`src/rtl/dn_router_pipe.sv`:
```
// Distribution-network switch node: per-output lane select from a registered config, then a 2-entry skid buffer.
// Latency 1 cycle when empty; in_ready drops when both entries are full. Optional per-output masking under DN_ROUTER_MASK_EN.
module dn_router_pipe #(
  parameter int  DW_DATA  = 32,
  parameter int  NUM_PORT = 2,
  localparam int SEL_W    = $clog2(NUM_PORT)
) (
  input  logic                        clk,
  input  logic                        reset,
  input  logic                        set_en,
  input  logic [NUM_PORT*SEL_W-1:0]   route_signal,
  input  logic                        in_valid,
  output logic                        in_ready,
  input  logic [DW_DATA*NUM_PORT-1:0] in,
  output logic                        out_valid,
  input  logic                        out_ready,
  output logic [DW_DATA*NUM_PORT-1:0] out,
`ifdef DN_ROUTER_MASK_EN
  input  logic [NUM_PORT-1:0]         out_mask,
`endif
  output logic [15:0]                 beat_cnt
);

  localparam int LW = DW_DATA * NUM_PORT;

  function automatic logic [NUM_PORT*SEL_W-1:0] identity_cfg();
    logic [NUM_PORT*SEL_W-1:0] r;
    r = '0;
    for (int o = 0; o < NUM_PORT; o++) begin
      r[o*SEL_W +: SEL_W] = SEL_W'(o);
    end
    return r;
  endfunction

  localparam logic [NUM_PORT*SEL_W-1:0] CFG_ID = identity_cfg();

  logic [NUM_PORT*SEL_W-1:0] cfg_q, cfg_d;
  logic [LW-1:0]             buf0_q, buf0_d;
  logic [LW-1:0]             buf1_q, buf1_d;
  logic [1:0]                cnt_q, cnt_d;
  logic [15:0]               beat_cnt_q, beat_cnt_d;
  logic [LW-1:0]             routed;
  logic                      push, pop;

  assign in_ready  = (cnt_q != 2'd2) & ~reset;
  assign out_valid = (cnt_q != 2'd0);
  assign out       = out_valid ? buf0_q : '0;
  assign beat_cnt  = beat_cnt_q;
  assign push      = in_valid & in_ready;
  assign pop       = out_valid & out_ready;

  // Out-of-range selects match no input and leave the lane at zero.
  always_comb begin
    routed = '0;
    for (int o = 0; o < NUM_PORT; o++) begin
      for (int i = 0; i < NUM_PORT; i++) begin
        if (cfg_q[o*SEL_W +: SEL_W] == SEL_W'(i)) begin
          routed[o*DW_DATA +: DW_DATA] = in[i*DW_DATA +: DW_DATA];
        end
      end
`ifdef DN_ROUTER_MASK_EN
      if (!out_mask[o]) begin
        routed[o*DW_DATA +: DW_DATA] = '0;
      end
`endif
    end
  end

  always_comb begin
    cfg_d      = set_en ? route_signal : cfg_q;
    buf0_d     = buf0_q;
    buf1_d     = buf1_q;
    cnt_d      = cnt_q;
    beat_cnt_d = pop ? beat_cnt_q + 16'd1 : beat_cnt_q;
    case ({push, pop})
      2'b10: begin
        if (cnt_q == 2'd0) buf0_d = routed;
        else               buf1_d = routed;
        cnt_d = cnt_q + 2'd1;
      end
      2'b01: begin
        buf0_d = buf1_q;
        buf1_d = '0;
        cnt_d  = cnt_q - 2'd1;
      end
      // Push and pop together only happens at count 1: the new beat replaces the head.
      2'b11: buf0_d = routed;
      default: ;
    endcase
  end

  always_ff @(posedge clk) begin
    if (reset) begin
      cfg_q      <= CFG_ID;
      buf0_q     <= '0;
      buf1_q     <= '0;
      cnt_q      <= 2'd0;
      beat_cnt_q <= 16'd0;
    end else begin
      cfg_q      <= cfg_d;
      buf0_q     <= buf0_d;
      buf1_q     <= buf1_d;
      cnt_q      <= cnt_d;
      beat_cnt_q <= beat_cnt_d;
    end
  end

endmodule

```
`config.mk`:
```
export PLATFORM = ihp-sg13g2
export DESIGN_NAME = dn_router_pipe
export DESIGN_NICKNAME = d
export VERILOG_FILES = /design/src/rtl/dn_router_pipe.sv
export SDC_FILE = /design/constraint.sdc
export NUM_CORES = 1
export LEC_CHECK = 0
export BUFFER_PORTS_ARGS = -buffer_cell sg13g2_buf_2
export CORE_MARGIN = 24
export CORE_UTILIZATION = 57
export CTS_CLUSTER_SIZE = 5
export DETAILED_ROUTE_END_ITERATION = 6
export PLACE_DENSITY = 0.9
export SYNTH_ARGS = -nofsm -noshare
export SYNTH_HDL_FRONTEND = slang
export SYNTH_SLANG_ARGS = --single-unit
```
`constraint.sdc`:
```
create_clock -name clk -period 1.3 [get_ports clk]
set_clock_uncertainty 0.05 [all_clocks]
set_input_delay 0.065 -clock clk [delete_from_list [all_inputs] [get_ports clk]]
set_output_delay 0.065 -clock clk [all_outputs]
set_load 0.1 [all_outputs]
```
==> metrics.txt, run 1 <==
share of cells above drive strength 1 28.8%; Top Ports 153; routed len/inst 41.9 um; failing checks fanout limit, setup timing; crit-path max cell delay 0.32 ns; # clock sinks 148; Reg2Reg Setup Slack -0.20 ns; final WL 58.0 mm; total of warnings raised by yosys 1; Initial Util 59.0%; height of the chip 212 um; WP data required 1.50 ns; Finish-stage setup viols 174; CP Launch Point cnt_q[1]$_SDFFE_PP0P_; Congestion Overflow GR 0; number of antenna violations at the first check in global routing 0; syn_area_per_cell 17.3 um2; H-tree depth 5; Commonest cells post-synth 148 x dfrbpq_1, 135 x mux2_1, 81 x nor2_1; setup repair after global routing missed its margin true; Worst Tran Pin Value 0.369 ns; FMAX 0.665 GHz; most common cell in the netlist dfrbpq_1; Crit Path Class reg2reg; clk slew on worst S/H paths 0.03 ns; VDD IR max 11.3 mV; Worst Slack Setup Final -0.203 ns; # rows 42; Hold Path Class in2reg; status finished with violations; unique cell type count in the Yosys netlist 27; post-route ant nets 0; buffer depth of the longest clock path 3; die area 45000 um2; CP Data Arrival Time 1.70 ns; Design Area, Final 24400 um2; Slew Viols, Final 0; Die X 212 um; Syn Inst Count 885; # fillers 466; Iter 0 DRT Violations 1298; Area Growth Syn to Fin 59.4%; Hold WS 0.00871 ns; Final Hold Vio Count 0; Critical R2R Capture buf0_q[20]$_SDFFE_PP0P_; Max Cap Violations 0; NumNets Final 1444; sequential share of the synthesized area 47.3%; clock tree root buffer cell buf_8; Pre-antenna DRT Iters 5; hpwl dp 29.7 mm; worst reg-to-reg path cell count 8; Post-Syn Area 15300 um2; crit-path cells buf_1, o21ai_1, a21o_2, buf_8, buf_8, buf_4, a221oi_1, nor3_2; Primary FF master, synth dfrbpq_1; vias in the first global route 8698; PortBufs 152; CP Launch Type flip-flop; CTS tree done; via count 9857; Slew HR 85.3%; number of synthesized register bits 148; Inserted Diodes 0; Clk Latency, worst-skew pair 0.38 ns; Worst path slowest cell a221oi_1; most used cell, CP buf_8; max-fanout violation count 1; share of the synthesized area in the top cell type 47.3%; DRC Markers 0; CTS buffer count 49; worst reg2reg startpoint cnt_q[1]$_SDFFE_PP0P_; vias per cell 7.12; Well Taps 0; largest net degree at the start of global routing 17; global-route wire length before repair 70.1 mm; CP Capture Point buf0_q[20]$_SDFFE_PP0P_; power consumption 14900 uW; static leakage 0.442 uW; Worst Setup End Kind flip-flop; final estimated routing congestion in global placement 0.579; PD cells 610 nW/um2; Synth area leaders dfrbpq_1 47%, mux2_1 16%, nor3_1 4.1%, nor2_1 3.8%, a21o_1 3.4%; fin crit period 1.50 ns; GRT Total Usage 14.1%; cell taking the most area after synthesis dfrbpq_1; DP Area 20700 um2; core footprint 26000 um2; final cycle utilization of the critical path 116%; CP max FO 8
[sequential cells by signal (all words and copies together), names as in the netlist]
| name | cells |
|---|---|
| cnt_q | 2 |
| buf1_q | 64 |
| cfg_q | 2 |
| beat_cnt | 16 |
| buf0_q | 64 |
[timing repair]
action | 4_1_cts | 5_1_grt
hold buffers | 49 | 8
endpoints found under the setup margin | 108 | 165
gates resized for setup | 77 | 116
endpoints found under the hold margin | 30 | 4
gates cloned | 0 | 0
setup buffers | 5 | 29
pin swaps | 8 | 27
[routing by layer]
| layer | GRT usage, % | routed length (um) | vias to the layer above |
|---|---|---|---|
| Metal5 | 0 | 69 | - |
| Metal2 | 38.6 | 27100 | 4751 |
| Metal4 | 2.30 | 10200 | 12 |
| Metal1 | - | - | 4016 |
| Metal3 | 17.9 | 20700 | 1078 |
[worst min path at each step]
stage | startpoint | endpoint | slack (ns) | cells past startpoint
floorplan | set_en | cfg_q[0]$_SDFFE_PP0P_ | 0.12 | 2
CTS | in[50] | buf0_q[18]$_SDFFE_PP0P_ | 0.0006 | 4
finish | in[39] | buf1_q[39]$_SDFFE_PP0P_ | 0.009 | 4
global placement | route_signal[0] | cfg_q[0]$_SDFFE_PP0P_ | 0.20 | 3
detailed placement | route_signal[0] | cfg_q[0]$_SDFFE_PP0P_ | 0.22 | 3
global route | in[42] | buf1_q[42]$_SDFFE_PP0P_ | -0.01 | 4
[power by group]
group          internal (uW)  switching [uW]  total (uW)
Clock                   3690            1860        5550
Sequential              6540             130        6670
Combinational           1260            1420        2690
[critical path: cells and delay by family, from the launching register on]
family | cells | cell delay, ns
AOI/OAI and AO/OA | 3 | 0.61
buffers and inverters | 4 | 0.38
DFF | 1 | 0.22
and+or+nand+nor | 1 | 0.12
[layout make-up]
cell class / count / area, um2 / share of cell area [%]
Sequential cell: 148 / 7270 / 29.7
Tie cell: 148 / 1070 / 4.39
Timing Repair Buffer: 376 / 6840 / 28.0
Inverter: 47 / 258 / 1.05
Multi-Input combinational cell: 603 / 7420 / 30.4
Clock inverter: 12 / 65.3 / 0.267
Clock buffer: 50 / 1510 / 6.18
[through the flow]
step	setup slack (ns)	TNS, ns	util, %	std cells
2_1_floorplan	-0.0285	-0.592	-	1032
3_3_place_gp	0.0453	0	79.5	1235
3_5_place_dp	-0.0181	-0.0623	79.5	1235
4_1_cts	-0.0368	-0.767	89.8	1350
5_1_grt	-0.264	-18.00	94.1	1384
6_report	-0.203	-10.18	94.1	1384
[cell families after synthesis]
group | count (synthesis) | synth area share, %
AND/OR/NAND/NOR | 341 | 19.8
flip-flops | 148 | 47.3
multiplexers | 135 | 16.0
buffers and inverters | 133 | 7.17
AO/OA/AOI/OAI | 118 | 8.87
XOR/XNOR | 9 | 0.852
other | 1 | 0.0473
[placed cells by master (no fill, tap or decap), types with 42 or more instances in the layout]
cell and n:
tiehi 148, buf_1 87, o21ai_1 44, buf_16 88
buf_2 110, mux2_1 135, dlygate4sd3_1 56, buf_8 64
dfrbpq_1 138, inv_1 58, nor2_1 42
Note: power is estimated with default switching activity, not from simulation.
==> inputs of run 2 (changes only) <==
--- a/config.mk
+++ b/config.mk
@@ -5,9 +5,10 @@
 export SDC_FILE = /design/constraint.sdc
 export NUM_CORES = 1
 export LEC_CHECK = 0
+export ABC_AREA = 1
 export BUFFER_PORTS_ARGS = -buffer_cell sg13g2_buf_2
 export CORE_MARGIN = 24
-export CORE_UTILIZATION = 57
+export CORE_UTILIZATION = 56
 export CTS_CLUSTER_SIZE = 5
 export DETAILED_ROUTE_END_ITERATION = 6
 export PLACE_DENSITY = 0.9
==> metrics.txt, run 2 <==
status did not finish; Stopped at global routing (5_1_grt); Stop Error [ERROR DPL-0038] Utilization greater than 100%, impossible to legalize; buffer depth of the longest clock path 3; Synth area leaders dfrbpq_1 52%, a21oi_1 17%, o21ai_1 8.7%, nand2_1 7.3%, nor2b_1 4.5%; unique cell type count in the Yosys netlist 18; clock tree root buffer cell buf_8; hpwl dp 27.9 mm; Top Ports 153; share of the synthesized area in the top cell type 52.1%; total of warnings raised by yosys 1; syn_area_per_cell 14.5 um2; Syn Inst Count 959; Post-Syn Area 13900 um2; height of the chip 206 um; Initial Util 57.0%; DP Area 18300 um2; # clock sinks 148; cell taking the most area after synthesis dfrbpq_1; Worst EP Category register data pin; largest net degree at the start of global routing 17; sequential share of the synthesized area 52.1%; most common cell in the netlist a21oi_1; worst slack at placement -0.207 ns; number of synthesized register bits 148; Commonest cells post-synth 261 x a21oi_1, 148 x dfrbpq_1, 140 x nand2_1; H-tree depth 5; # rows 41; Primary FF master, synth dfrbpq_1; PortBufs 152; CTS buffer count 49; Die X 206 um; final estimated routing congestion in global placement 0.590; worst endpoint after global-route timing repair beat_cnt[15]$_SDFFE_PP0P_/D
==> run 2: metrics by stage <==
stage               instances  util [%]
CTS                      1519      90.6
detailed placement       1359      75.1
global placement         1357      75.0
floorplan                1106         -
==> run 2: logic make-up after synthesis <==
family | synth area share (%)
compound gates | 25.8
simple gates | 14.6
buf+inv | 7.37
flops | 52.1
xor+xnor | 0.104
other cells | 0.0522
==> run 2: timing repair <==
| action | CTS |
|---|---|
| gates cloned | 0 |
| hold buffers | 67 |
| pin swaps | 16 |
| hold endpoints to repair | 110 |
| endpoints found under the setup margin | 188 |
| setup buffers | 33 |
| resized for setup | 160 |
==> inputs of run 3 (changes only) <==
--- a/config.mk
+++ b/config.mk
@@ -8,10 +8,9 @@
 export ABC_AREA = 1
 export BUFFER_PORTS_ARGS = -buffer_cell sg13g2_buf_2
 export CORE_MARGIN = 24
-export CORE_UTILIZATION = 56
-export CTS_CLUSTER_SIZE = 5
+export CORE_UTILIZATION = 40
 export DETAILED_ROUTE_END_ITERATION = 6
-export PLACE_DENSITY = 0.9
+export PLACE_DENSITY_LB_ADDON = 0.15
 export SYNTH_ARGS = -nofsm -noshare
 export SYNTH_HDL_FRONTEND = slang
 export SYNTH_SLANG_ARGS = --single-unit
==> metrics.txt, run 3 <==
Max Cap Violations 0; setup_tns -12.66 ns; # fillers 1458; CP Data Arrival Time 1.65 ns; Congestion Overflow GR 0; status finished with violations; Worst Setup End Kind flip-flop; Synth area leaders dfrbpq_1 52%, a21oi_1 17%, o21ai_1 8.7%, nand2_1 7.3%, nor2b_1 4.5%; PortBufs 152; sequential share of the synthesized area 52.1%; failing checks fanout limit, setup timing; Final Hold Vio Count 0; Top Ports 153; height of the chip 234 um; clk slew on worst S/H paths 0.03 ns; Slew Viols, Final 0; fin crit period 1.44 ns; Pre-antenna DRT Iters 4; # clock sinks 148; Clk Latency, worst-skew pair 0.38 ns; final cycle utilization of the critical path 111%; FMAX 0.693 GHz; share of cells above drive strength 1 34.6%; Hold WS 0.0749 ns; Hold Path Class in2reg; PD cells 784 nW/um2; via count 8288; H-tree depth 5; die area 55000 um2; Slew HR 91.2%; GRT Total Usage 9.03%; Crit Path Class reg2reg; CTS tree done; routed len/inst 26.0 um; vias in the first global route 8176; most common cell after layout, fill and taps aside a21oi_1; Finish-stage setup viols 181; Final Util 72.2%; most common cell in the netlist a21oi_1; vias per cell 5.45; syn_area_per_cell 14.5 um2; VDD IR max 16.8 mV; Post-Syn Area 13900 um2; # rows 48; share of the synthesized area in the top cell type 52.1%; number of antenna violations at the first check in global routing 0; CP max FO 3; post-route ant nets 0; core footprint 33800 um2; Worst Tran Pin Value 0.221 ns; static leakage 0.867 uW; clock tree root buffer cell buf_8; global-route wire length before repair 56.7 mm; Initial Util 41.2%; Commonest cells post-synth 261 x a21oi_1, 148 x dfrbpq_1, 140 x nand2_1; area of the multi-input gates 6500 um2; number of synthesized register bits 148; buffer depth of the longest clock path 3; Inserted Diodes 0; Primary FF master, synth dfrbpq_1; DRC Markers 0; max-fanout violation count 1; total of warnings raised by yosys 1; largest net degree at the start of global routing 17; WP data required 1.50 ns; Area Growth Syn to Fin 75.5%; CP Launch Type flip-flop; Syn Inst Count 959; Register Area 7260 um2; Worst Slack Setup Final -0.142 ns; cell taking the most area after synthesis dfrbpq_1; Iter 0 DRT Violations 445; Die X 234 um; Well Taps 0; hpwl dp 28.3 mm; final WL 39.5 mm; setup repair after global routing missed its margin true; NumNets Final 1582; unique cell type count in the Yosys netlist 18; power consumption 19100 uW; final estimated routing congestion in global placement 0.563; most frequent cells in the layout 158 x a21oi_1, 148 x tiehi, 141 x dfrbpq_1; CTS buffer count 49
==> run 3: final timing paths <==
path	from	to	slack [ns]	depth (start not counted)
min	out_ready	beat_cnt[5]$_SDFFE_PP0P_	0.07	7
max reg2reg	cnt_q[0]$_SDFFE_PP0P_	beat_cnt[14]$_SDFFE_PP0P_	-0.14	13
max	cnt_q[0]$_SDFFE_PP0P_	beat_cnt[14]$_SDFFE_PP0P_	-0.14	13
min reg2reg	buf1_q[17]$_SDFFE_PP0P_	buf1_q[17]$_SDFFE_PP0P_	0.24	2
==> run 3: worst max-delay path, stage by stage, from the launching register on <==
cell and delay [ns]:
dfrbpq_2 0.20, nor2_2 0.05, nor2b_2 0.07, nand4_1 0.10
buf_2 0.12, nor3_2 0.08, nand4_1 0.11, buf_2 0.12
buf_4 0.08, nor2_2 0.06, nand2_2 0.07, nor2_2 0.08
o21ai_1 0.07, nor2b_1 0.06
==> run 3: power by group <==
part | switching, uW | total [uW] | internal (uW)
registers | 325 | 7660 | 7340
clock network | 1660 | 5340 | 3680
logic | 3000 | 6140 | 3140
total | 4980 | 19100 | 14200
==> run 3: layout make-up <==
type / instances / share of cell area [%]
Clock buffer: 49 / 6.16
Clock inverter: 12 / 0.268
Inverter: 83 / 1.93
Multi-Input combinational cell: 648 / 26.6
Sequential cell: 148 / 29.8
Tie cell: 148 / 4.40
Timing Repair Buffer: 433 / 30.8
==> run 3: what timing repair did <==
action,CTS,global route
gates cloned,0,0
setup buffers,12,32
pin swaps,15,40
hold endpoints to repair,131,0
hold buffers,68,0
resized for setup,136,239
endpoints found under the setup margin,186,197
==> run 3: cells by family (layout without fill, tap and decap cells) <==
kind of cell / count (synthesis) / in the layout / share of synthesized area [%]
buf+inv: 162 / 577 / 7.37
compound gates: 395 / 395 / 25.8
xor+xnor: 1 / 1 / 0.104
simple gates: 252 / 252 / 14.6
other cells: 1 / 148 / 0.0522
flops: 148 / 148 / 52.1
==> run 3: metrics by stage <==
| stage | area, um2 | instances | setup slack (ns) |
|---|---|---|---|
| 6_report | 24400 | 1521 | -0.142 |
| 5_1_grt | 24400 | 1521 | -0.286 |
| 4_1_cts | 22400 | 1493 | -0.0706 |
| 3_5_place_dp | 18800 | 1354 | -0.514 |
| 3_3_place_gp | 18800 | 1352 | -0.0603 |
| 2_1_floorplan | 16200 | 1106 | -0.259 |
==> run 3: layer usage <==
layer | GRT usage [%] | vias up | wire length (um)
Metal1 | - | 4285 | -
Metal2 | 23.6 | 3777 | 22300
Metal3 | 13.4 | 226 | 15700
Metal4 | 0.199 | 0 | 1590
Metal5 | 0 | - | 0
==> inputs of run 4 (changes only) <==
==> constraint.sdc (replaced) <==
create_clock -name clk -period 1.5 [get_ports clk]
set_clock_uncertainty 0.05 [all_clocks]
set_input_delay 0.075 -clock clk [delete_from_list [all_inputs] [get_ports clk]]
set_output_delay 0.075 -clock clk [all_outputs]
set_load 0.1 [all_outputs]
==> metrics.txt, run 4 (synthesized netlist as in run 3, its figures left out) <==
CP Launch Type flip-flop; Worst Tran Pin Value 0.227 ns; vias in the first global route 7912; failing checks fanout limit; Finish-stage setup viols 0; clk slew on worst S/H paths 0.03 ns; area of the multi-input gates 5670 um2; Slew HR 91.0%; post-route ant nets 0; crit-path cells nand2_2, nor2b_2, nand4_1, nor3_2, nand4_1, buf_2, nor3_2, nand3_1, nand2b_1, nor2b_1; Iter 0 DRT Violations 452; WP data required 1.70 ns; via count 7813; static leakage 0.986 uW; Final Util 60.3%; clock tree root buffer cell buf_8; buffer depth of the longest clock path 3; setup repair after global routing missed its margin true; number of antenna violations at the first check in global routing 0; WL Metal2 19.5 mm; Max Cap Violations 0; NumNets Final 1538; routed len/inst 24.2 um; Area Growth Syn to Fin 46.6%; Worst path slowest cell nand4_1; status finished with violations; setup_tns 0 ns; die area 55000 um2; Slew Viols, Final 0; global-route wire length before repair 54.2 mm; Congestion Overflow GR 0; most common cell after layout, fill and taps aside a21oi_1; sw power 3800 uW; share of cells above drive strength 1 19.6%; sw frac 26.1%; H-tree depth 5; Final Hold Vio Count 0; final cycle utilization of the critical path 97.3%; Initial Util 41.2%; Die X 234 um; DRC Markers 0; Pre-antenna DRT Iters 4; Hold Path Class in2reg; largest net degree at the start of global routing 17; Crit Path Class reg2reg; CP Data Arrival Time 1.66 ns; final WL 35.7 mm; GRT Total Usage 8.58%; FMAX 0.685 GHz; power consumption 14600 uW; # fillers 1814; CP max FO 4; # clock sinks 148; final estimated routing congestion in global placement 0.574; Int Pwr 10800 uW; Register Area 7260 um2; Seq pwr share 45.4%; PD cells 715 nW/um2; Metal4 wire length 1.00 mm; crit-path max cell delay 0.20 ns; PortBufs 152; core footprint 33800 um2; Top Ports 153; max-fanout violation count 1; logic gate share of total power 23.0%; # rows 48; CTS tree done; fin crit period 1.46 ns; CTS buffer count 49; height of the chip 234 um; VDD IR max 9.14 mV; Well Taps 0; Worst Setup End Kind flip-flop; Inserted Diodes 0; DR WL Metal3 15.2 mm; hpwl dp 27.3 mm; Clk Latency, worst-skew pair 0.37 ns; part of the total power dissipated in the clock network 31.6%; vias per cell 5.29; most frequent cells in the layout 258 x a21oi_1, 168 x buf_2, 148 x tiehi
run 4: cell types whose count changed in the layout (fill, tap and decap cells not counted), moves of 8 or more:
cell     delta
a21oi_1   +100
a21oi_2   -100
buf_8      -62
nor2b_1    +62
nor2b_2    -62
buf_16     -52
buf_2      +48
buf_1      +14
buf_4       +8
run 4: layout make-up:
cell class / count / share of cell area (%)
inverter: 83 / 2.22
timing repair buffer: 389 / 21.4
tie: 148 / 5.27
multi-input combinational: 648 / 27.8
clock buffer: 49 / 7.38
sequential: 148 / 35.6
clock inverter: 12 / 0.320
run 4: per-layer routing:
metal	vias to the layer above	share of wire, %	GRT usage (%)
Metal4	2	2.8	0.318
Metal3	138	43	13.2
Metal1	4196	-	-
Metal2	3477	54	21.8
Metal5	-	0.0028	0
run 4: power groups by stage:
| stage | registers, uW | clock network (uW) | logic [uW] |
|---|---|---|---|
| 3_3_place_gp | 6650 | 0 | 3040 |
| 3_5_place_dp | 6660 | 0 | 3070 |
| 6_report | 6620 | 4610 | 3350 |
| 2_1_floorplan | 6580 | 0 | 2120 |
| 4_1_cts | 6620 | 4650 | 3280 |
| 5_1_grt | 6680 | 4840 | 3640 |
run 4: what timing repair did:
action                                  4_1_cts  5_1_grt
endpoints found under the setup margin       66       84
hold buffers                                 68        0
setup buffers                                 1       10
resized for setup                            39       27
pin swaps                                     0        6
endpoints found under the hold margin       114        0
run 4: final timing paths:
path	from	end	slack (ns)	cells after the start
worst max-delay path	beat_cnt[0]$_SDFFE_PP0P_	beat_cnt[15]$_SDFFE_PP0P_	0.04	10
worst min-delay path	in[45]	buf1_q[45]$_SDFFE_PP0P_	0.02	5
worst max register to register	beat_cnt[0]$_SDFFE_PP0P_	beat_cnt[15]$_SDFFE_PP0P_	0.04	10
worst min register to register	buf1_q[55]$_SDFFE_PP0P_	buf1_q[55]$_SDFFE_PP0P_	0.23	2
run 4: critical path, delay by kind of cell, from the launching register on:
kind	cells	cell delay [ns]
buffers and inverters	1	0.11
flip-flops	1	0.19
AND/OR/NAND/NOR	9	0.98
run 4: metrics by stage:
step	setup slack [ns]	hold WS [ns]	instances	area (um2)
after detailed placement	-0.144	0.189	1337	17300
after global routing	-0.0602	0.00489	1477	20400
final	0.0405	0.0245	1477	20400
after floorplan	-0.0594	0.0971	1106	15100
after CTS	0.00747	0.00280	1467	20200
after global placement	0.0519	0.185	1336	17300
